[src/rtl/oled_char_writer_if.sv]
// Request, font-ROM and panel-transport signals of the OLED glyph writer.
interface oled_char_writer_if;
    logic       start;
    logic [7:0] ascii;
    logic [2:0] page;
    logic [6:0] col;
    logic [7:0] font_ascii;
    logic       font_row;
    logic [4:0] font_index;
    logic [7:0] font_data;
    logic       tx_valid;
    logic       tx_dc;
    logic [7:0] tx_byte;
    logic       tx_ready;
    logic       busy;
    logic       done;
    logic       err;

    // Writer side
    modport master (
        input  start, ascii, page, col, font_data, tx_ready,
        output font_ascii, font_row, font_index, tx_valid, tx_dc, tx_byte,
               busy, done, err
    );

    // Requester / ROM / transport side
    modport slave (
        output start, ascii, page, col, font_data, tx_ready,
        input  font_ascii, font_row, font_index, tx_valid, tx_dc, tx_byte,
               busy, done, err
    );
endinterface

[src/rtl/oled_char_writer.sv]
// Draws one 8x16 glyph on a page-addressed OLED: per half, three addressing
// commands followed by eight font columns fetched from a 1-cycle-latency ROM.
module oled_char_writer #(
    parameter int unsigned COL_OFFSET = 0
) (
    input  logic             clk_50m,
    input  logic             rst,
    oled_char_writer_if.master bus
);

    localparam int unsigned MAX_PAGE = 6;
    localparam int unsigned MAX_COL  = 120;
    localparam int unsigned LAST_CMD = 2;
    localparam int unsigned LAST_IDX = 7;

    typedef enum logic [2:0] {IDLE, CMD, FETCH, LOAD, DATA, FIN} state_t;

    state_t     state, state_n;
    logic [2:0] page_r, page_n;
    logic [6:0] col_r, col_n;
    logic [7:0] ascii_r, ascii_n;
    logic       row_r, row_n;
    logic [4:0] idx_r, idx_n;
    logic [1:0] cmd_r, cmd_n;
    logic       valid_r, valid_n;
    logic       dc_r, dc_n;
    logic [7:0] byte_r, byte_n;
    logic       busy_r, busy_n;
    logic       done_r, done_n;
    logic       err_r, err_n;

    logic start_ok_c;
    logic hs_c;
    logic last_cmd_c;
    logic last_idx_c;

    assign start_ok_c = (bus.page <= 3'(MAX_PAGE)) && (bus.col <= 7'(MAX_COL));
    assign hs_c       = valid_r & bus.tx_ready;
    assign last_cmd_c = (cmd_r == 2'(LAST_CMD));
    assign last_idx_c = (idx_r == 5'(LAST_IDX));

    // Addressing command byte number idx for the given page/half/column
    function automatic logic [7:0] cmd_byte(input logic [1:0] idx, input logic [2:0] pg,
                                            input logic row, input logic [6:0] cl);
        logic [7:0] c;
        logic [2:0] p;
        c = 8'(cl) + 8'(COL_OFFSET);
        p = pg + 3'(row);
        case (idx)
            2'd0:    cmd_byte = {5'b10110, p};
            2'd1:    cmd_byte = {4'h0, c[3:0]};
            default: cmd_byte = {4'h1, c[7:4]};
        endcase
    endfunction

    // State and registered outputs
    always_ff @(posedge clk_50m) begin
        if (rst) begin
            state   <= IDLE;
            page_r  <= '0;
            col_r   <= '0;
            ascii_r <= '0;
            row_r   <= 1'b0;
            idx_r   <= '0;
            cmd_r   <= '0;
            valid_r <= 1'b0;
            dc_r    <= 1'b0;
            byte_r  <= '0;
            busy_r  <= 1'b0;
            done_r  <= 1'b0;
            err_r   <= 1'b0;
        end else begin
            state   <= state_n;
            page_r  <= page_n;
            col_r   <= col_n;
            ascii_r <= ascii_n;
            row_r   <= row_n;
            idx_r   <= idx_n;
            cmd_r   <= cmd_n;
            valid_r <= valid_n;
            dc_r    <= dc_n;
            byte_r  <= byte_n;
            busy_r  <= busy_n;
            done_r  <= done_n;
            err_r   <= err_n;
        end
    end

    // Next-state selection
    always_comb begin
        state_n = state;
        case (state)
            IDLE:    if (bus.start && start_ok_c) state_n = CMD;
            CMD:     if (hs_c && last_cmd_c) state_n = FETCH;
            FETCH:   state_n = LOAD;
            LOAD:    state_n = DATA;
            DATA: begin
                if (hs_c) begin
                    if (!last_idx_c) state_n = FETCH;
                    else if (!row_r) state_n = CMD;
                    else             state_n = FIN;
                end
            end
            FIN:     state_n = IDLE;
            default: state_n = IDLE;
        endcase
    end

    // Next values of the datapath and output registers
    always_comb begin
        page_n  = page_r;
        col_n   = col_r;
        ascii_n = ascii_r;
        row_n   = row_r;
        idx_n   = idx_r;
        cmd_n   = cmd_r;
        valid_n = valid_r;
        dc_n    = dc_r;
        byte_n  = byte_r;
        busy_n  = busy_r;
        done_n  = 1'b0;
        err_n   = 1'b0;
        case (state)
            IDLE: begin
                if (bus.start) begin
                    if (start_ok_c) begin
                        page_n  = bus.page;
                        col_n   = bus.col;
                        ascii_n = bus.ascii;
                        row_n   = 1'b0;
                        busy_n  = 1'b1;
                        cmd_n   = '0;
                        valid_n = 1'b1;
                        dc_n    = 1'b0;
                        byte_n  = cmd_byte(2'd0, bus.page, 1'b0, bus.col);
                    end else begin
                        err_n = 1'b1;
                    end
                end
            end
            CMD: begin
                if (hs_c) begin
                    if (last_cmd_c) begin
                        valid_n = 1'b0;
                        idx_n   = '0;
                    end else begin
                        cmd_n  = cmd_r + 2'd1;
                        byte_n = cmd_byte(cmd_r + 2'd1, page_r, row_r, col_r);
                    end
                end
            end
            LOAD: begin
                byte_n  = bus.font_data;
                dc_n    = 1'b1;
                valid_n = 1'b1;
            end
            DATA: begin
                if (hs_c) begin
                    valid_n = 1'b0;
                    if (!last_idx_c) begin
                        idx_n = idx_r + 5'd1;
                    end else if (!row_r) begin
                        row_n   = 1'b1;
                        cmd_n   = '0;
                        valid_n = 1'b1;
                        dc_n    = 1'b0;
                        byte_n  = cmd_byte(2'd0, page_r, 1'b1, col_r);
                    end else begin
                        done_n = 1'b1;
                    end
                end
            end
            FIN: begin
                busy_n = 1'b0;
            end
            default: ;
        endcase
    end

    assign bus.font_ascii = ascii_r;
    assign bus.font_row   = row_r;
    assign bus.font_index = idx_r;
    assign bus.tx_valid   = valid_r;
    assign bus.tx_dc      = dc_r;
    assign bus.tx_byte    = byte_r;
    assign bus.busy       = busy_r;
    assign bus.done       = done_r;
    assign bus.err        = err_r;

endmodule

[src/flat_wrapper.sv]
// flat-port wrapper written by rule: the top's interface ports become plain ports
module oled_char_writer_flat 
#(
    parameter int unsigned COL_OFFSET = 0
)
  (clk_50m, rst, bus_start, bus_ascii, bus_page, bus_col, bus_font_data, bus_tx_ready, bus_font_ascii, bus_font_row, bus_font_index, bus_tx_valid, bus_tx_dc, bus_tx_byte, bus_busy, bus_done, bus_err);
  oled_char_writer_if bus_i ();
  input  logic clk_50m;
  input  logic rst;
  input wire logic [$bits(bus_i.start)-1:0] bus_start;
  input wire logic [$bits(bus_i.ascii)-1:0] bus_ascii;
  input wire logic [$bits(bus_i.page)-1:0] bus_page;
  input wire logic [$bits(bus_i.col)-1:0] bus_col;
  input wire logic [$bits(bus_i.font_data)-1:0] bus_font_data;
  input wire logic [$bits(bus_i.tx_ready)-1:0] bus_tx_ready;
  output wire logic [$bits(bus_i.font_ascii)-1:0] bus_font_ascii;
  output wire logic [$bits(bus_i.font_row)-1:0] bus_font_row;
  output wire logic [$bits(bus_i.font_index)-1:0] bus_font_index;
  output wire logic [$bits(bus_i.tx_valid)-1:0] bus_tx_valid;
  output wire logic [$bits(bus_i.tx_dc)-1:0] bus_tx_dc;
  output wire logic [$bits(bus_i.tx_byte)-1:0] bus_tx_byte;
  output wire logic [$bits(bus_i.busy)-1:0] bus_busy;
  output wire logic [$bits(bus_i.done)-1:0] bus_done;
  output wire logic [$bits(bus_i.err)-1:0] bus_err;
  assign bus_i.start = bus_start;
  assign bus_i.ascii = bus_ascii;
  assign bus_i.page = bus_page;
  assign bus_i.col = bus_col;
  assign bus_i.font_data = bus_font_data;
  assign bus_i.tx_ready = bus_tx_ready;
  assign bus_font_ascii = bus_i.font_ascii;
  assign bus_font_row = bus_i.font_row;
  assign bus_font_index = bus_i.font_index;
  assign bus_tx_valid = bus_i.tx_valid;
  assign bus_tx_dc = bus_i.tx_dc;
  assign bus_tx_byte = bus_i.tx_byte;
  assign bus_busy = bus_i.busy;
  assign bus_done = bus_i.done;
  assign bus_err = bus_i.err;
  oled_char_writer #(.COL_OFFSET(COL_OFFSET)) u_core (.clk_50m(clk_50m), .rst(rst), .bus(bus_i));
endmodule
[config.mk]
export PLATFORM = ihp-sg13g2
export DESIGN_NAME = oled_char_writer_flat
export DESIGN_NICKNAME = d
export VERILOG_FILES = /design/src/rtl/oled_char_writer_if.sv /design/src/rtl/oled_char_writer.sv /design/src/flat_wrapper.sv
export SDC_FILE = /design/constraint.sdc
export NUM_CORES = 1
export LEC_CHECK = 0
export BUFFER_PORTS_ARGS = -buffer_cell sg13g2_buf_1
export CORE_ASPECT_RATIO = 1.5
export CORE_MARGIN = 30
export CORE_UTILIZATION = 45
export DETAILED_ROUTE_END_ITERATION = 10
export GPL_ROUTABILITY_DRIVEN = 0
export PLACE_DENSITY = 0.73
export REMOVE_ABC_BUFFERS = 1
export SLEW_MARGIN = 25
export SYNTH_ARGS = -nofsm -noshare
export SYNTH_HDL_FRONTEND = slang
export SYNTH_SLANG_ARGS = --single-unit
[constraint.sdc]
create_clock -name clk_50m -period 1.6 [get_ports clk_50m]
set_input_delay 0.32 -clock clk_50m [delete_from_list [all_inputs] [get_ports clk_50m]]
set_output_delay 0.32 -clock clk_50m [all_outputs]
set_load 0.01 [all_outputs]
## Word-level counts from Yosys, hierarchy flattened

Cells that the tools add are included.

- Register bits after elaboration: 42
- Input bits: 30
- Logic and storage cells: 114

- $add $sub $neg: 4
- $lt $le $gt $ge: 2
- Eq/ne operators: 19
- Muxes and demuxes: 48
- Bitwise gates (word level): 6
- Reduce and logical (&&, ||, !) cells: 22

Operators by type and width:

| operator | number |
|---|---|
| $mux W8 | 7 |
| $pmux W8 S4 | 1 |
| $mux W5 | 4 |
| $mux W1 | 16 |
| $pmux W8 S2 | 1 |
| $reduce_and A8 Y1 | 2 |
| $mux W3 | 5 |
| $pmux W3 S5 | 1 |
| $mux W2 | 7 |
| $ne A2 B1 Y1 const B | 7 |
| $reduce_and A6 Y1 | 2 |
| $pmux W5 S2 | 1 |
| $reduce_and A5 Y1 | 2 |
| $reduce_and A3 Y1 | 3 |
| $ne A2 B2 Y1 const B | 4 |
| $le A7 B7 Y1 const B | 1 |
| $eq A3 B2 Y1 const B | 2 |
| $eq A3 B3 Y1 const B | 2 |
| $pmux W2 S3 | 1 |
| $reduce_bool A2 Y1 | 3 |
| $reduce_bool A3 Y1 | 2 |
| $add A5 B1 Y5 const B | 1 |
| $eq A5 B3 Y1 const B | 1 |
| $not A1 Y1 | 5 |
| 17 further kinds | 20 |

## Logic depth before layout (Yosys ltp)

Gate-level depths: netlist of the first run.

- Depth in word-level cells: 6
- Gate-level depth with buffers: 8

## Worst setup path after synthesis of the first run

Ideal clock, no wire load.

- Kind: input-to-reg
- Start point: input port bus_col[0]
- End point: register u_core.byte_r[0] (netlist: u_core.bus.tx_byte[0])
- Arrival: 1.151 ns
- Required time: 1.482 ns
- Slack: 0.331 ns
- Stages: 7
- Path buffers: 2
- Cell sequence: or3_1 > a221oi_1 > buf_4 > nand2b_2 > nand3_1 > buf_4 > mux2_1

- Longest elaborated chain between the ends: 4

Ends and longest elaborated chain:

| element | RTL line | RTL |
|---|---|---|
| start: declaration | flat_wrapper.sv:13 | `input wire logic [$bits(bus_i.col)-1:0] bus_col;` |
| $le A7 B7 Y1 | oled_char_writer.sv:37 | `assign start_ok_c = (bus.page <= 3'(MAX_PAGE)) && (bus.col <= 7'(MAX_COL));` |
| $logic_and A1 B1 Y1 | oled_char_writer.sv:37 |  |
| $ne A2 B1 Y1 (no line) | -- |  |
| $reduce_and A8 Y1 (no line) | -- |  |
| end signal: assignment | oled_char_writer.sv:82 | `byte_r <= byte_n;` |
| end: declaration | oled_char_writer.sv:27 | `logic [7:0] byte_r, byte_n;` |

No other way between the ends.
A chain may end at the register's enable or synchronous reset.

## Final worst setup path of the first run

- Start point: register u_core.idx_r[0] (netlist: u_core.bus.font_index[0])
- End point: register u_core.byte_r[3] (netlist: u_core.bus.tx_byte[3])

- Longest elaborated chain between the ends: 3

Ends and longest elaborated chain:

| element | RTL line | RTL |
|---|---|---|
| start: declaration | oled_char_writer.sv:23 | `logic [4:0] idx_r, idx_n;` |
| start signal: assignment | oled_char_writer.sv:78 | `idx_r <= idx_n;` |
| $eq A5 B3 Y1 | oled_char_writer.sv:40 | `assign last_idx_c = (idx_r == 5'(LAST_IDX));` |
| $ne A2 B1 Y1 (no line) | -- |  |
| $reduce_and A8 Y1 (no line) | -- |  |

No other way between the ends.

==> run metrics, run 1 <==
Row Count 32; core area 0.00987 mm²; Die Y-Extent 183 µm; drt first pass iters 4; Post-Syn Instances 307; peak supply drop 3.50 mV; yosys warns 1; CP Cell Sequence and3_1 > nand3_1 > a21oi_2 > nand3_1 > buf_1 > mux2_1; Mapped Avg Cell Area 14.8 µm²; kind of cell adding the most delay to the critical path simple AND/OR/NAND/NOR gates; worst-skew pair later-pin latency 0.23 ns; CP arrival 1.49 ns; Bufs and invs on worst path 1; Seq/Total Area, Yosys 0.454; initial antenna violation count 0; distinct cell type count after synthesis 35; TritonCTS clock tree done; Fin. Hold Viols 0; Nets 450; initial core utilization 0.459; # port buffers 56; n_taps 0; die area 0.0260 mm²; period utilization 0.859; Slowest-stage cell, CP dfrbpq_1; # IOs 57; hold_buf cts 0; R2R depth 6; Pwr Density 417 mW/mm²; vias per cell 5.70; crit path launch type register; max-fanout violation count 0; CP max FO 8; Total Routed Length 10000 µm; Final setup violation count 0; clock slew at reported path FFs 0.05 ns; ant diodes 0; Post-CTS Setup Bufs 0; share of layout cells above drive strength 1 0.0401; post-placement setup slack 0.0326 ns; Fmax achieved 728 MHz; crit-path most repeated cell nand3_1; worst setup margin 0.226 ns; number of remaining DRC errors 0; Hold Path Class primary input to register; antenna viol nets, final 0; worst r2r src u_core.bus.font_index[0]; htree depth 3; sink of the worst hold path u_core.bus.font_ascii[2]; wire per inst 23.7 µm; clock root cell buf_4; Hold Path Origin bus_ascii[2]; status complete, no violations; min Tclk post-route 1.37 ns; remaining global-route overflow 0; Worst Skew 0.00638 ns; max-cap viol count 0; flop2flop setup slack 0.23 ns; Critical Path Stages 6; Setup CP Type register to register; synthesized area 0.00453 mm²; final instance area 0.00537 mm²; Rel. slew slack 0.868; DR iter-0 viols 154; Fin Setup TNS 0 ns; clock sinks 42; reg-to-reg critical path endpoint u_core.bus.tx_byte[3]; max-slew violation count 0; unrepaired setup endpoints after global routing false; pin count of the biggest net entering global routing 9; Hold WS 0.251 ns; vias in the first global route 2399; Worst EP required 1.72 ns; pin slew with the least headroom to its limit 0.331 ns; crit end category register; static leakage 290 nW; hpwl dp 8260 µm; via count 2415; GRT Total Usage 0.0541; post-cts sizing count 0; Max clock buf depth 2; Num CTS Buffers 9; die width 142 µm; Post-Place Cell Area 0.00521 mm²; first-pass GRT wire length 15500 µm; worst hold path cell count 3; FF+latch count, synth 42; slowest cell delay on critical path 0.23 ns; area grow syn2layout 18.5%
## synth_stat cells
cell,instances,share of area
xnor2_1,1,0.0032
dfrbpq_1,42,0.45
buf_2,3,0.0060
nand2_2,1,0.0024
inv_1,12,0.014
tiehi,1,0.0016
or3_1,3,0.0084
nor2_2,2,0.0048
nand2_1,52,0.083
and4_1,1,0.0032
nand2b_1,10,0.020
nor4_1,5,0.012
nor3_1,5,0.010
mux2_2,1,0.0044
and2_1,8,0.016
or4_1,1,0.0032
nor2_1,21,0.034
o21ai_1,19,0.038
a22oi_1,4,0.0096
or2_1,1,0.0020
mux2_1,7,0.028
a21oi_2,1,0.0032
xor2_1,2,0.0064
nand2b_2,1,0.0032
a21oi_1,52,0.10
nand4_1,1,0.0024
buf_1,10,0.016
nand3b_1,1,0.0028
a221oi_1,8,0.026
a21o_1,4,0.011
nor2b_1,10,0.020
buf_8,2,0.010
buf_4,4,0.013
and3_1,2,0.0056
nand3_1,9,0.018
## registers in the layout, summed over array words and instances, names as in the netlist
signal	count
u_core.bus.busy	1
u_core.bus.err	1
u_core.page_r	3
u_core.bus.tx_dc	1
u_core.bus.font_row	1
u_core.bus.tx_valid	1
u_core.state	3
u_core.cmd_r	2
u_core.bus.tx_byte	8
u_core.col_r	7
u_core.bus.font_ascii	8
u_core.bus.done	1
u_core.bus.font_index	5
## cell families (layout without fill, tap and decap cells)
kind of cell    Yosys count  after routing  share of synthesized area
compound gates           88             88                      0.192
xor+xnor                  3              3                    0.00961
buf+inv                  31            107                     0.0596
flops                    42             42                      0.454
mux                       8              8                     0.0324
other cells               1             42                    0.00160
simple gates            134            134                      0.251
## worst min-delay path, cell delays in order
cell and delay, ns:
buf_1 0.05, nand2_1 0.03, a21oi_1 0.05
## how the worst max path moves through the flow
stage	startpoint	endpoint	slack, ns
2_1_floorplan	bus_col[0]	u_core.bus.tx_byte[0]	0.05
3_3_place_gp	bus_col[4]	u_core.bus.tx_valid	0.04
3_5_place_dp	bus_col[4]	u_core.bus.tx_valid	0.03
4_1_cts	u_core.bus.font_index[0]	u_core.bus.tx_byte[3]	0.22
5_1_grt	u_core.bus.font_index[0]	u_core.bus.tx_byte[3]	0.09
6_report	u_core.bus.font_index[0]	u_core.bus.tx_byte[3]	0.23
## final cells by class
class	instances	area, µm²
sequential	42	2060
timing repair buffer	80	584
inverter	12	65.3
clock buffer	9	131
fill	612	4500
clock inverter	6	32.7
multi-input combinational	233	2200
tie	42	305
## layer usage
| layer | GRT usage | wire length (µm) |
|---|---|---|
| Metal4 | 0.00104 | 382 |
| Metal5 | 0 | 3 |
| Metal2 | 0.148 | 5710 |
| Metal3 | 0.0749 | 3940 |
## cells in the final DEF (no fill, tap or decap), drive strengths merged
master,n
o21ai,19
nor3,5
xor2,2
or4,1
xnor2,1
nor2b,10
nand3b,1
dfrbpq,42
nor2,23
a21oi,53
or3,3
and2,8
nand2,53
tiehi,42
inv,18
nand2b,11
nand3,9
a21o,4
mux2,8
and4,1
or2,1
a22oi,4
nand4,1
buf,89
and3,2
nor4,5
a221oi,8
## through the flow
| stage | util | instances | power, mW |
|---|---|---|---|
| finish | 0.544 | 424 | 2.24 |
| global placement | 0.528 | 409 | 1.79 |
| floorplan | - | 329 | 1.68 |
| global route | 0.544 | 424 | 2.33 |
| detailed placement | 0.528 | 409 | 1.79 |
| CTS | 0.544 | 424 | 2.26 |
## power breakdown
part           internal, mW  total (mW)  switching [mW]
Sequential             1.49        1.52          0.0272
Clock                 0.218       0.465           0.247
Combinational         0.103       0.255           0.152
Total                  1.81        2.24           0.426
No activity file was read; power rests on OpenSTA's default activity.
==> inputs of run 2 (changes only) <==
--- a/config.mk
+++ b/config.mk
@@ -7,11 +7,11 @@
 export LEC_CHECK = 0
 export BUFFER_PORTS_ARGS = -buffer_cell sg13g2_buf_1
 export CORE_ASPECT_RATIO = 1.5
-export CORE_MARGIN = 30
-export CORE_UTILIZATION = 45
+export CORE_UTILIZATION = 38
 export DETAILED_ROUTE_END_ITERATION = 10
 export GPL_ROUTABILITY_DRIVEN = 0
-export PLACE_DENSITY = 0.73
+export GPL_TIMING_DRIVEN = 0
+export PLACE_DENSITY = 0.64
 export REMOVE_ABC_BUFFERS = 1
 export SLEW_MARGIN = 25
 export SYNTH_ARGS = -nofsm -noshare
==> run 2 against run 1 <==
  * Via count up 0.70%
  * Power rose by 0.75%
  * First-iteration DRC count shrank 0.65%
  * Core utilization decreased by 8.0 points
  * Register-to-register slack got worse by 0.08 ns
  * Clock power increased by 0.9%
  * Critical endpoint is now u_core.col_r[5]
  * Largest cell class unchanged
  * Largest power group unchanged
  * Highest routed layer is now Metal4
==> run metrics, run 2 (same netlist as run 1, synthesis figures left out) <==
die width 124 µm (was 142 µm); unrepaired setup endpoints after global routing false (unchanged); clock root cell buf_4 (unchanged); Total Routed Length 9830 µm (was 10000 µm); Fmax achieved 669 MHz (was 728 MHz); most common cell after layout, fill and taps aside buf_1 (unchanged); share of layout cells above drive strength 1 0.0577 (was 0.0401); area grow syn2layout 20.5% (was 18.5%); Worst EP required 1.71 ns (was 1.72 ns); kind of cell adding the most delay to the critical path buffers and inverters (was simple AND/OR/NAND/NOR gates); Bufs and invs on worst path 4 (was 1); vias per cell 5.62 (was 5.70); first-pass GRT wire length 15600 µm (was 15500 µm); Max clock buf depth 2 (unchanged); hold_buf cts 0 (unchanged); clock sinks 42 (unchanged); n_taps 0 (unchanged); vias in the first global route 2434 (was 2399); number of remaining DRC errors 0 (unchanged); combinational share of power 0.120 (was 0.114); worst hold path cell count 3 (unchanged); R2R depth 9 (was 6); max-fanout violation count 0 (unchanged); static leakage 401 nW (was 290 nW); wire per inst 22.7 µm (was 23.7 µm); # IOs 57 (unchanged); DR iter-0 viols 153 (was 154); Reg power frac 0.672 (was 0.678); max-cap viol count 0 (unchanged); # port buffers 56 (unchanged); clock slew at reported path FFs 0.04 ns (was 0.05 ns); crit end category register (unchanged); slowest cell delay on critical path 0.22 ns (was 0.23 ns); Setup CP Type primary input to register (was register to register); antenna viol nets, final 0 (unchanged); NetSw 0.434 mW (was 0.426 mW); Final setup violation count 0 (unchanged); TritonCTS clock tree done (unchanged); pin slew with the least headroom to its limit 0.262 ns (was 0.331 ns); CP Cell Sequence buf_1 > or3_1 > a221oi_1 > buf_2 > and2_2 > buf_2 > buf_2 > nand2_1 > a21oi_1 (was and3_1 > nand3_1 > a21oi_2 > nand3_1 > buf_1 > mux2_1); Post-Place Cell Area 0.00524 mm² (was 0.00521 mm²); GRT Total Usage 0.0679 (was 0.0541); Power Total 2.25 mW (was 2.24 mW); htree depth 3 (unchanged); Num CTS Buffers 9 (unchanged); pin count of the biggest net entering global routing 9 (unchanged); remaining global-route overflow 0 (unchanged); Row Count 35 (was 32); die area 0.0210 mm² (was 0.0260 mm²); power share of the clock group 0.208 (about the same); CP arrival 1.60 ns (was 1.49 ns); status complete, no violations (unchanged); Int Power 1.82 mW (was 1.81 mW); placed insts 414 (was 409); Slowest-stage cell, CP a221oi_1 (was dfrbpq_1); drt first pass iters 4 (unchanged); Nets 459 (was 450); Fin. Hold Viols 0 (unchanged); Rel. slew slack 0.896 (was 0.868); Hold Path Class primary input to register (unchanged); min Tclk post-route 1.50 ns (was 1.37 ns); initial core utilization 0.386 (was 0.459); Final Instance Count excl. Fillers 433 (was 424); peak supply drop 2.60 mV (was 3.50 mV); period utilization 0.935 (was 0.859); Die Y-Extent 169 µm (was 183 µm); Critical Path Stages 9 (was 6); CP max FO 8 (unchanged); worst-skew pair later-pin latency 0.24 ns (was 0.23 ns); ant diodes 0 (unchanged); max-slew violation count 0 (unchanged); via count 2432 (was 2415); Worst Skew 0.00756 ns (was 0.00638 ns); switching share of power 0.193 (was 0.190); crit-path most repeated cell buf_2 (was nand3_1); Pwr Density 413 mW/mm² (was 417 mW/mm²); final instance area 0.00546 mm² (was 0.00537 mm²); most frequent cells in the layout buf_1, nand2_1, a21oi_1 (unchanged); crit path launch type primary input (was register); hpwl dp 7890 µm (was 8260 µm); initial antenna violation count 0 (unchanged); core area 0.0117 mm² (was 0.00987 mm²)
run 2: timing repair:
action                     4_1_cts  5_1_grt
gates cloned                     0        0
setup endpoints to repair        8       15
setup buffers                    0        4
gates resized for setup          2        7
pin swaps                        0        2
run 2: worst register-to-register path, delay by kind of cell, from the launching register on:
family                 cells  stage delay, ns
and+or+nand+nor            4            0.54
AOI/OAI and AO/OA          1            0.07
DFF                        1            0.17
buffers and inverters      4            0.54
run 2: worst paths after layout:
path / startpoint / to / slack, ns
worst min-delay path: bus_font_data[6] / u_core.bus.tx_byte[6] / 0.24
worst max register to register: u_core.state[0] / u_core.col_r[5] / 0.15
worst max-delay path: bus_col[0] / u_core.col_r[5] / 0.10
worst min register to register: u_core.bus.tx_byte[6] / u_core.bus.tx_byte[6] / 0.29
run 2: through the flow:
stage | setup TNS, ns | hold WS [ns] | worst slack, ns | util
after floorplan | 0 | 0.269 | 0.0529 | -
final | 0 | 0.244 | 0.105 | 0.465
after global routing | 0 | 0.225 | 0.0198 | 0.465
after CTS | 0 | 0.229 | 0.0153 | 0.460
after global placement | -8.73 | 0.282 | -0.406 | 0.428
after detailed placement | -3.18 | 0.285 | -0.336 | 0.446
run 2: metal layers:
| metal | routed length (µm) | part of all wire | track usage | vias to the layer above |
|---|---|---|---|---|
| Metal1 | - | - | - | 1296 |
| Metal2 | 5620 | 0.57 | 0.190 | 1084 |
| Metal3 | 3930 | 0.40 | 0.0938 | 52 |
| Metal4 | 283 | 0.029 | 0.000676 | 0 |
| Metal5 | 0 | 0 | 0 | - |
run 2: layout make-up:
class                   instances  area, µm²
tie cells                      42        305
repair buffers                 89        664
inverters                      12       65.3
fillers                       768       6290
flip-flops and latches         42       2060
clock inverters                 6       32.7
clock buffers                   9        131
multi-input cells             233       2200
run 2: power by group through the flow:
stage	clock network, mW	registers, mW	logic (mW)
6_report	0.469	1.51	0.271
3_5_place_dp	0	1.53	0.259
5_1_grt	0.537	1.52	0.304
3_3_place_gp	0	1.54	0.235
4_1_cts	0.490	1.51	0.261
2_1_floorplan	0	1.54	0.143
